$ cat src/rtl/tof_counter.sv
// Time-of-flight counter: measures avmms_clk cycles from a start comparator edge
// to the first unblanked echo edge, with an Avalon-MM register interface.
module tof_counter #(
  parameter int CNT_W       = 24,
  parameter int SYNC_STAGES = 2
) (
  input  logic        avmms_clk,
  input  logic        avmms_reset_n,
  input  logic        start_in,
  input  logic        stop_in,
  input  logic        avmms_cs,
  input  logic [2:0]  avmms_address,
  input  logic        avmms_write,
  input  logic [31:0] avmms_writedata,
  input  logic        avmms_read,
  output logic [31:0] avmms_readdata,
  output logic        irq
);

  typedef enum logic [1:0] {
    IDLE     = 2'd0,
    ARMED    = 2'd1,
    COUNTING = 2'd2,
    DONE     = 2'd3
  } state_t;

  localparam logic [2:0] ADDR_CTRL    = 3'd0;
  localparam logic [2:0] ADDR_STATUS  = 3'd1;
  localparam logic [2:0] ADDR_TIMEOUT = 3'd2;
  localparam logic [2:0] ADDR_RESULT  = 3'd3;
  localparam logic [2:0] ADDR_BLANK   = 3'd4;

  localparam logic [CNT_W-1:0] CNT_MAX = '1;

  state_t                 state_q, state_d;
  logic [SYNC_STAGES-1:0] start_sync_q, start_sync_d;
  logic [SYNC_STAGES-1:0] stop_sync_q, stop_sync_d;
  logic                   start_prev_q, start_prev_d;
  logic                   stop_prev_q, stop_prev_d;
  logic                   enable_q, enable_d;
  logic                   irq_en_q, irq_en_d;
  logic [CNT_W-1:0]       timeout_val_q, timeout_val_d;
  logic [CNT_W-1:0]       blank_q, blank_d;
  logic [CNT_W-1:0]       result_q, result_d;
  logic [CNT_W-1:0]       counter_q, counter_d;
  logic [7:0]             hit_cnt_q, hit_cnt_d;
  logic                   done_q, done_d;
  logic                   timeout_flag_q, timeout_flag_d;
  logic [31:0]            readdata_q, readdata_d;

  logic        start_edge, stop_edge;
  logic        wr_en, rd_en, arm_pulse, busy;
  logic        stop_valid, timeout_hit, sat_hit;
  logic [31:0] rd_word;
  logic        unused_wdata;

  assign unused_wdata = ^avmms_writedata;

  // Both comparator paths share the same depth, so their latency cancels out.
  always_comb begin
    start_sync_d = {start_sync_q[SYNC_STAGES-2:0], start_in};
    stop_sync_d  = {stop_sync_q[SYNC_STAGES-2:0], stop_in};
    start_prev_d = start_sync_q[SYNC_STAGES-1];
    stop_prev_d  = stop_sync_q[SYNC_STAGES-1];
  end

  assign start_edge = start_sync_q[SYNC_STAGES-1] & ~start_prev_q;
  assign stop_edge  = stop_sync_q[SYNC_STAGES-1] & ~stop_prev_q;

  assign wr_en     = avmms_cs & avmms_write;
  assign rd_en     = avmms_cs & avmms_read;
  assign arm_pulse = wr_en && (avmms_address == ADDR_CTRL) &&
                     avmms_writedata[1] && avmms_writedata[0];
  assign busy      = (state_q == ARMED) || (state_q == COUNTING);

  // counter_q lags elapsed clocks by one, so timeout fires when it equals TIMEOUT-1.
  assign stop_valid  = stop_edge && (counter_q >= blank_q);
  assign timeout_hit = (timeout_val_q != '0) && (counter_q == timeout_val_q - CNT_W'(1));
  assign sat_hit     = (timeout_val_q == '0) && (counter_q == CNT_MAX);

  always_comb begin
    state_d        = state_q;
    enable_d       = enable_q;
    irq_en_d       = irq_en_q;
    timeout_val_d  = timeout_val_q;
    blank_d        = blank_q;
    result_d       = result_q;
    counter_d      = counter_q;
    hit_cnt_d      = hit_cnt_q;
    done_d         = done_q;
    timeout_flag_d = timeout_flag_q;

    if (wr_en) begin
      case (avmms_address)
        ADDR_CTRL: begin
          enable_d = avmms_writedata[0];
          irq_en_d = avmms_writedata[2];
        end
        ADDR_STATUS: begin
          done_d         = 1'b0;
          timeout_flag_d = 1'b0;
        end
        ADDR_TIMEOUT: timeout_val_d = avmms_writedata[CNT_W-1:0];
        ADDR_BLANK:   blank_d       = avmms_writedata[CNT_W-1:0];
        default: ;
      endcase
    end

    // A completing measurement sets done after any STATUS clear in the same cycle.
    if (arm_pulse) begin
      state_d        = ARMED;
      counter_d      = '0;
      hit_cnt_d      = '0;
      done_d         = 1'b0;
      timeout_flag_d = 1'b0;
    end else if (!enable_q) begin
      state_d = IDLE;
    end else begin
      case (state_q)
        ARMED: begin
          if (start_edge) begin
            state_d   = COUNTING;
            counter_d = '0;
          end
        end
        COUNTING: begin
          counter_d = counter_q + CNT_W'(1);
          if (stop_valid) begin
            if (hit_cnt_q != 8'hFF) hit_cnt_d = hit_cnt_q + 8'd1;
            result_d = (counter_q == CNT_MAX) ? CNT_MAX : counter_q + CNT_W'(1);
            done_d   = 1'b1;
            state_d  = DONE;
          end else if (timeout_hit) begin
            result_d       = timeout_val_q;
            done_d         = 1'b1;
            timeout_flag_d = 1'b1;
            state_d        = DONE;
          end else if (sat_hit) begin
            result_d       = CNT_MAX;
            done_d         = 1'b1;
            timeout_flag_d = 1'b1;
            state_d        = DONE;
          end
        end
        DONE:    state_d = IDLE;
        default: state_d = IDLE;
      endcase
    end
  end

  always_comb begin
    rd_word = '0;
    case (avmms_address)
      ADDR_CTRL: begin
        rd_word[0] = enable_q;
        rd_word[2] = irq_en_q;
      end
      ADDR_STATUS: begin
        rd_word[0]    = busy;
        rd_word[1]    = done_q;
        rd_word[2]    = timeout_flag_q;
        rd_word[15:8] = hit_cnt_q;
      end
      ADDR_TIMEOUT: rd_word[CNT_W-1:0] = timeout_val_q;
      ADDR_RESULT:  rd_word[CNT_W-1:0] = result_q;
      ADDR_BLANK:   rd_word[CNT_W-1:0] = blank_q;
      default: ;
    endcase
    readdata_d = rd_en ? rd_word : readdata_q;
  end

  always_ff @(posedge avmms_clk or negedge avmms_reset_n) begin
    if (!avmms_reset_n) begin
      state_q        <= IDLE;
      start_sync_q   <= '0;
      stop_sync_q    <= '0;
      start_prev_q   <= 1'b0;
      stop_prev_q    <= 1'b0;
      enable_q       <= 1'b0;
      irq_en_q       <= 1'b0;
      timeout_val_q  <= '0;
      blank_q        <= '0;
      result_q       <= '0;
      counter_q      <= '0;
      hit_cnt_q      <= '0;
      done_q         <= 1'b0;
      timeout_flag_q <= 1'b0;
      readdata_q     <= '0;
    end else begin
      state_q        <= state_d;
      start_sync_q   <= start_sync_d;
      stop_sync_q    <= stop_sync_d;
      start_prev_q   <= start_prev_d;
      stop_prev_q    <= stop_prev_d;
      enable_q       <= enable_d;
      irq_en_q       <= irq_en_d;
      timeout_val_q  <= timeout_val_d;
      blank_q        <= blank_d;
      result_q       <= result_d;
      counter_q      <= counter_d;
      hit_cnt_q      <= hit_cnt_d;
      done_q         <= done_d;
      timeout_flag_q <= timeout_flag_d;
      readdata_q     <= readdata_d;
    end
  end

  assign avmms_readdata = readdata_q;
  assign irq            = done_q & irq_en_q;

endmodule

$ cat config.mk
export PLATFORM = ihp-sg13g2
export DESIGN_NAME = tof_counter
export DESIGN_NICKNAME = d
export VERILOG_FILES = /design/src/rtl/tof_counter.sv
export SDC_FILE = /design/constraint.sdc
export NUM_CORES = 1
export LEC_CHECK = 0
export BUFFER_PORTS_ARGS = -buffer_cell sg13g2_buf_2
export CORE_MARGIN = 22
export CORE_UTILIZATION = 55
export DETAILED_ROUTE_END_ITERATION = 10
export PLACE_DENSITY = 0.85
export SLEW_MARGIN = 20
export SYNTH_ARGS = -nofsm -noshare
export SYNTH_HDL_FRONTEND = slang
export SYNTH_SLANG_ARGS = --single-unit
$ cat constraint.sdc
create_clock -name avmms_clk -period 2.9 [get_ports avmms_clk]
set_input_delay 0.145 -clock avmms_clk [delete_from_list [all_inputs] [get_ports avmms_clk]]
set_output_delay 0.145 -clock avmms_clk [all_outputs]
set_load 0.005 [all_outputs]
==> results of run 1 <==
==> sequential cells by signal, summed over array words and instances, names as in the netlist <==
register and flops:
avmms_readdata 24, blank_q 24, counter_q 24, done_q 1, enable_q 1, hit_cnt_q 8, irq_en_q 1, result_q 24
start_prev_q 1, start_sync_q 2, state_q 2, stop_prev_q 1, stop_sync_q 2, timeout_flag_q 1, timeout_val_q 24
==> cell usage after synthesis <==
cell type    n  area share [%]
a21o_1      12             1.0
a21oi_1     24             1.5
a21oi_2      2            0.20
a221oi_1     6            0.59
a22oi_1     53             3.9
and2_1      14            0.86
and3_1       4            0.34
and4_1       5            0.49
buf_1       67             3.3
buf_16       1            0.31
buf_2        5            0.31
buf_4        5            0.49
buf_8        8             1.3
dfrbpq_1   140              46
inv_1       49             1.8
inv_2        4            0.20
inv_4        1           0.073
mux2_1      50             6.1
mux4_1       1            0.26
nand2_1    124             6.1
nand2b_1    24             1.5
nand3_1     21             1.3
nand3b_1     4            0.34
nand4_1     26             1.9
nor2_1      50             2.4
nor2_2       1           0.073
nor2b_1     18             1.1
nor3_1      21             1.3
nor3_2       1            0.11
nor4_1      13            0.95
nor4_2       4            0.59
o21ai_1    123             7.5
or2_1        5            0.31
or3_1        2            0.17
or4_1        3            0.29
tielo        1           0.049
xnor2_1     34             3.3
xor2_1      15             1.5
==> layer usage <==
layer   up-vias  wire length [um]  GRT usage, %  share of wire (%)
Metal1     3653                 -             -                  -
Metal2     3452             16200          26.0                 51
Metal3      369             13500          15.0                 42
Metal4        0              2300         0.529                7.2
Metal5        -                 0             0                  0
==> placed cells by master, fill, tap and decap left out, drive strengths merged, types with 17 or more instances in the layout <==
master | netlist | final
o21ai | 123 | 123
inv | 54 | 66
a22oi | 53 | 53
nand3 | 21 | 21
dlygate4sd3 | 0 | 27
nor2b | 18 | 18
nor4 | 17 | 17
nor3 | 22 | 22
nand2b | 24 | 24
a21oi | 26 | 26
nand2 | 124 | 124
xnor2 | 34 | 34
mux2 | 50 | 50
nand4 | 26 | 26
buf | 86 | 200
nor2 | 51 | 51
dfrbpq | 140 | 140
==> worst paths after layout <==
| path | start | to | slack, ns |
|---|---|---|---|
| min in group asynchronous | avmms_reset_n | avmms_readdata[16] | 0.36 |
| max in group asynchronous | avmms_reset_n | timeout_val_q[13] | 1.58 |
| hold reg to reg | start_sync_q[0] | start_sync_q[1] | 0.19 |
| setup / recovery | timeout_val_q[1] | result_q[14] | 0.26 |
| hold / removal | avmms_address[2] | avmms_readdata[1] | 0.06 |
| setup reg to reg | timeout_val_q[1] | result_q[14] | 0.26 |
==> where the power goes <==
group          total, W  internal [W]  switching (W)
clock network   0.00235       0.00165       0.000703
registers       0.00318       0.00295       0.000222
logic          0.000854      0.000382       0.000472
==> repair_timing <==
action | in CTS | in global routing
resized for setup | 0 | 0
setup buffers | 0 | 1
setup endpoints to repair | 0 | 20
endpoints found under the hold margin | 55 | 0
hold buffers | 27 | 0
==> cell families (layout without fill, tap and decap cells) <==
logic type                after synthesis  after routing
DFF                                   140            140
other                                   1              8
AOI/OAI and AO/OA                     220            220
muxes                                  51             51
xor gates and xnor gates               49             49
and+or+nand+nor                       340            340
buffers and inverters                 140            293
==> metrics by stage <==
stage	hold slack, ns	instances	total power (W)	util (%)
after detailed placement	0.187	1012	0.00399	57.3
after floorplan	0.177	948	0.00374	-
after global placement	0.185	1012	0.00395	57.3
after CTS	0.0294	1100	0.00636	64.8
final	0.0642	1101	0.00638	64.9
after global routing	0.0349	1101	0.00660	64.9
==> cell type report <==
class | count | area, sq um
fill | 1247 | 9350
sequential | 140 | 6860
multi-input combinational | 660 | 6810
timing repair buffer | 178 | 1650
clock buffer | 49 | 1500
inverter | 54 | 307
clock inverter | 12 | 65.3
tie | 8 | 58.1
==> worst max-delay path: stages, from the launching register on <==
cell and delay, ns:
dfrbpq_1 0.25, nor4_2 0.22, buf_1 0.19, nand4_1 0.17, mux2_1 0.18, nor4_1 0.21
nand4_1 0.21, nor4_1 0.27, nor3_1 0.18, nor2_2 0.21, buf_2 0.23, mux2_1 0.20
==> summary.txt, run 1 <==
die height - 208 um
Distinct cells, synth - 38
CP Max Fanout - 8
TritonCTS clock tree - built
Final Max Tran Viols - 0
initial core utilization - 55.7%
WS Path Type - reg2reg
Hold/Removal Path Class - in2reg
static leakage - 711 nW
DRC viols - 0
max-cap violations - 0
post-synthesis register bit count - 140
Netlist Area Pre-Place - 0.0148 sq mm
Post-Synthesis Cells - 941
Routed Wire Length - 32,000 um
Total Routing Usage GR - 10.0%
Avg Cell Area, Syn - 15.8 sq um
Max Root-Sink Buffers - 3
Vias - 7,474
antenna violations before repair - 0
first-pass GRT wire length - 49,800 um
synth-to-layout area growth - 16.4%
max-fanout violation count - 1
Num Clock Sinks - 140
Worst EP required - 3.15 ns
setup violators final - 0
Post-Place Cell Area - 0.0152 sq mm
core area - 0.0266 sq mm
RSZ-0062 raised after global routing - false
PD cells - 370 mW/mm^2
compound-gate portion of the synthesized area - 14.7%
fmax - 379 MHz
worst setup margin - 0.259 ns
Top Ports - 75
# Taps - 0
post-DR vias/cell - 6.79
Max H-tree Level - 5
post-route cell area - 0.0173 sq mm
Final Hold Violating Endpoints - 0
initial drt markers - 557
mux contribution to synthesized area - 6.38%
Hold Crit Depth - 4
Final ANT Viol Nets - 0
drt first pass iters - 5
Slew headroom - 82.8%
largest net degree at the start of global routing - 17
die width - 208 um
Setup Skew - 0.00716 ns
failing checks - max-fanout violations
largest family of logic cells by synthesized area - simple AND/OR/NAND/NOR gates
Post-layout nets - 1,133
fin crit share - 91.1%
setup tns final - 0 ns
post-synthesis xor/xnor area fraction - 4.80%
share of cells above drive strength 1 - 11.2%
Worst-Skew Late Latency - 0.37 ns
status - finished with violations
Avg WL per Cell - 29.1 um
vias in the first global route - 7,291
crit end category - flip-flop
Register-to-Register Path Depth - 11
CTS clk-pin slew, worst paths - 0.02 ns
startpoint types - flip-flop
post-synthesis simple-gate area fraction - 20.1%
Antenna diodes - 0
worst vdd ir - 3560 uV
Final min period - 2.64 ns
Root Buffer - buf_8
Ys Warns - 1
worst-margin pin slew - 0.431 ns
CTS Buf Count - 49
input/output buffers - 58
sequential area share after synthesis - 46.3%
die area - 0.0433 sq mm
RD Place Congestion - 0.483
# rows - 43
detailed placement HPWL - 23,900 um
grt ovf - 0
WP data arrival - 2.89 ns
Setup WS pre-CTS - 0.173 ns
Note: power is estimated with default switching activity, not from simulation.
==> inputs of run 2 (changes only) <==
--- a/config.mk
+++ b/config.mk
@@ -10,6 +10,7 @@
 export CORE_UTILIZATION = 55
 export DETAILED_ROUTE_END_ITERATION = 10
 export PLACE_DENSITY = 0.85
+export REMOVE_ABC_BUFFERS = 1
 export SLEW_MARGIN = 20
 export SYNTH_ARGS = -nofsm -noshare
 export SYNTH_HDL_FRONTEND = slang
==> run 2 against run 1 <==
The run still ends with max-fanout violations unresolved. Wire length increased by 1.2%. Critical path depth unchanged. Final area about the same. Clock skew up 0.0032 ns. Worst hold slack better by 0.011 ns. Via count is 1.1% lower. Total power rose by 0.24%. Non-clock buffer count is 4 lower. Sequential share of layout area about the same. Clock-buffer cell count unchanged. Register-to-register slack worse by 0.02 ns. Sequential cell count did not move.
==> summary.txt, run 2 (synthesis gave the netlist of run 1 again) <==
Final Hold Violating Endpoints - 0 (unchanged)
Avg WL per Cell - 29.5 um (was 29.1 um)
Setup Skew - 0.0104 ns (was 0.00716 ns)
RD Place Congestion - 0.511 (was 0.483)
grt ovf - 0 (unchanged)
setup violators final - 0 (unchanged)
RR Endpoint - result_q[16] (was result_q[14])
initial drt markers - 625 (was 557)
DRC viols - 0 (unchanged)
Sequential Area - 0.00686 sq mm (unchanged)
crit end category - flip-flop (unchanged)
Hold/Removal Path Class - in2reg (unchanged)
worst r2r src - timeout_val_q[1] (unchanged)
Final ANT Viol Nets - 0 (unchanged)
share of cells above drive strength 1 - 11.8% (was 11.2%)
Worst Hold Endpoint - avmms_readdata[1] (unchanged)
max-cap violations - 0 (unchanged)
drt first pass iters - 5 (unchanged)
Hold Crit Depth - 4 (unchanged)
antenna violations before repair - 0 (unchanged)
Num Clock Sinks - 140 (unchanged)
die area - 0.0433 sq mm (unchanged)
RSZ-0062 raised after global routing - false (unchanged)
# rows - 43 (unchanged)
Post-Place Cell Area - 0.0152 sq mm (about the same)
Slew headroom - 77.7% (was 82.8%)
multi-input combinational cell area - 0.00683 sq mm (was 0.00681 sq mm)
fin crit share - 91.7% (was 91.1%)
TritonCTS clock tree - built (unchanged)
worst vdd ir - 6570 uV (was 3560 uV)
fillcell total - 1,256 (was 1,247)
CP Max Fanout - 8 (unchanged)
die height - 208 um (unchanged)
Final min period - 2.66 ns (was 2.64 ns)
failing checks - max-fanout violations (unchanged)
synth-to-layout area growth - 16.4% (about the same)
status - finished with violations (unchanged)
first-pass GRT wire length - 49,700 um (was 49,800 um)
Worst EP required - 3.15 ns (about the same)
largest net degree at the start of global routing - 17 (unchanged)
hold path start - avmms_address[2] (unchanged)
Worst-Skew Late Latency - 0.38 ns (was 0.37 ns)
vias in the first global route - 7,231 (was 7,291)
startpoint types - flip-flop (unchanged)
WP data arrival - 2.91 ns (was 2.89 ns)
detailed placement HPWL - 23,600 um (was 23,900 um)
worst-margin pin slew - 0.560 ns (was 0.431 ns)
CTS Buf Count - 49 (unchanged)
max-fanout violation count - 1 (unchanged)
CP Launch Point - timeout_val_q[1] (unchanged)
Register-to-Register Path Depth - 11 (unchanged)
input/output buffers - 58 (unchanged)
die width - 208 um (unchanged)
initial core utilization - 55.7% (unchanged)
post-CTS setup buffers - 0 (unchanged)
Post-layout nets - 1,129 (was 1,133)
most frequent cells in the layout - 140 x dfrbpq_1, 124 x nand2_1, 123 x o21ai_1, 81 x buf_1, 64 x buf_2 (was 140 x dfrbpq_1, 124 x nand2_1, 123 x o21ai_1, 90 x buf_1)
Max Root-Sink Buffers - 3 (unchanged)
core area - 0.0266 sq mm (unchanged)
Vias - 7,391 (was 7,474)
commonest non-fill, non-tap cell in the layout - dfrbpq_1 (unchanged)
Max H-tree Level - 5 (unchanged)
CTS clk-pin slew, worst paths - 0.02 ns (about the same)
static leakage - 710 nW (was 711 nW)
Final Max Tran Viols - 0 (unchanged)
Total Routing Usage GR - 10.1% (was 10.0%)
post-route cell area - 0.0173 sq mm (about the same)
R2R setup slack - 0.24 ns (was 0.26 ns)
Antenna diodes - 0 (unchanged)
# Taps - 0 (unchanged)
Root Buffer - buf_8 (unchanged)
post-DR vias/cell - 6.74 (was 6.79)
PD cells - 370 mW/mm^2 (about the same)
Routed Wire Length - 32,400 um (was 32,000 um)
fmax - 376 MHz (was 379 MHz)
setup tns final - 0 ns (unchanged)
Top Ports - 75 (unchanged)
WS Path Type - reg2reg (unchanged)
[run 2: critical path, cell delays in order (launching register included)]
cell	delay (ns)
dfrbpq_1	0.25
nor4_2	0.26
buf_1	0.22
nand4_1	0.18
mux2_1	0.16
nor4_1	0.17
nand4_1	0.20
or4_1	0.25
nor3_2	0.25
buf_1	0.29
a22oi_1	0.15
mux2_1	0.15
[run 2: timing repair]
| action | CTS | global route |
|---|---|---|
| endpoints found under the setup margin | 0 | 16 |
| resized for setup | 0 | 1 |
| hold buffers | 27 | 0 |
| hold endpoints to repair | 56 | 0 |
[run 2: power breakdown]
part	total (W)	switching [W]	internal (W)
Clock	0.00236	0.000717	0.00165
Sequential	0.00318	0.000224	0.00295
Combinational	0.000852	0.000471	0.000381
[run 2: layout make-up]
class	instances	area share (%)
multi-input cells	660	39.6
flip-flops and latches	140	39.7
tie cells	8	0.336
clock buffers	49	8.72
clock inverters	12	0.379
repair buffers	174	9.49
inverters	54	1.78
[run 2: routing by layer]
metal	vias up	wire, um	GRT usage [%]
Metal1	3644	-	-
Metal2	3446	16700	25.7
Metal3	296	13800	15.3
Metal4	5	1940	0.446
Metal5	-	54	0
[run 2: worst max-delay path by stage]
stage                        to  slack [ns]
6_report           result_q[16]        0.24
5_1_grt            result_q[10]        0.09
4_1_cts            result_q[18]        0.19
3_5_place_dp       result_q[18]        0.22
3_3_place_gp       result_q[11]        0.34
2_1_floorplan  timeout_val_q[0]        0.46
[run 2: stage by stage]
| stage | utilization, % | setup slack [ns] | power (W) | hold WS, ns | std cells |
|---|---|---|---|---|---|
| 6_report | 64.9 | 0.241 | 0.00639 | 0.0747 | 1097 |
| 5_1_grt | 64.9 | 0.0883 | 0.00660 | 0.0770 | 1097 |
| 4_1_cts | 64.8 | 0.187 | 0.00638 | 0.0620 | 1097 |
| 3_5_place_dp | 57.3 | 0.217 | 0.00399 | 0.186 | 1009 |
| 3_3_place_gp | 57.3 | 0.335 | 0.00396 | 0.184 | 1009 |
| 2_1_floorplan | - | 0.462 | 0.00367 | 0.177 | 862 |
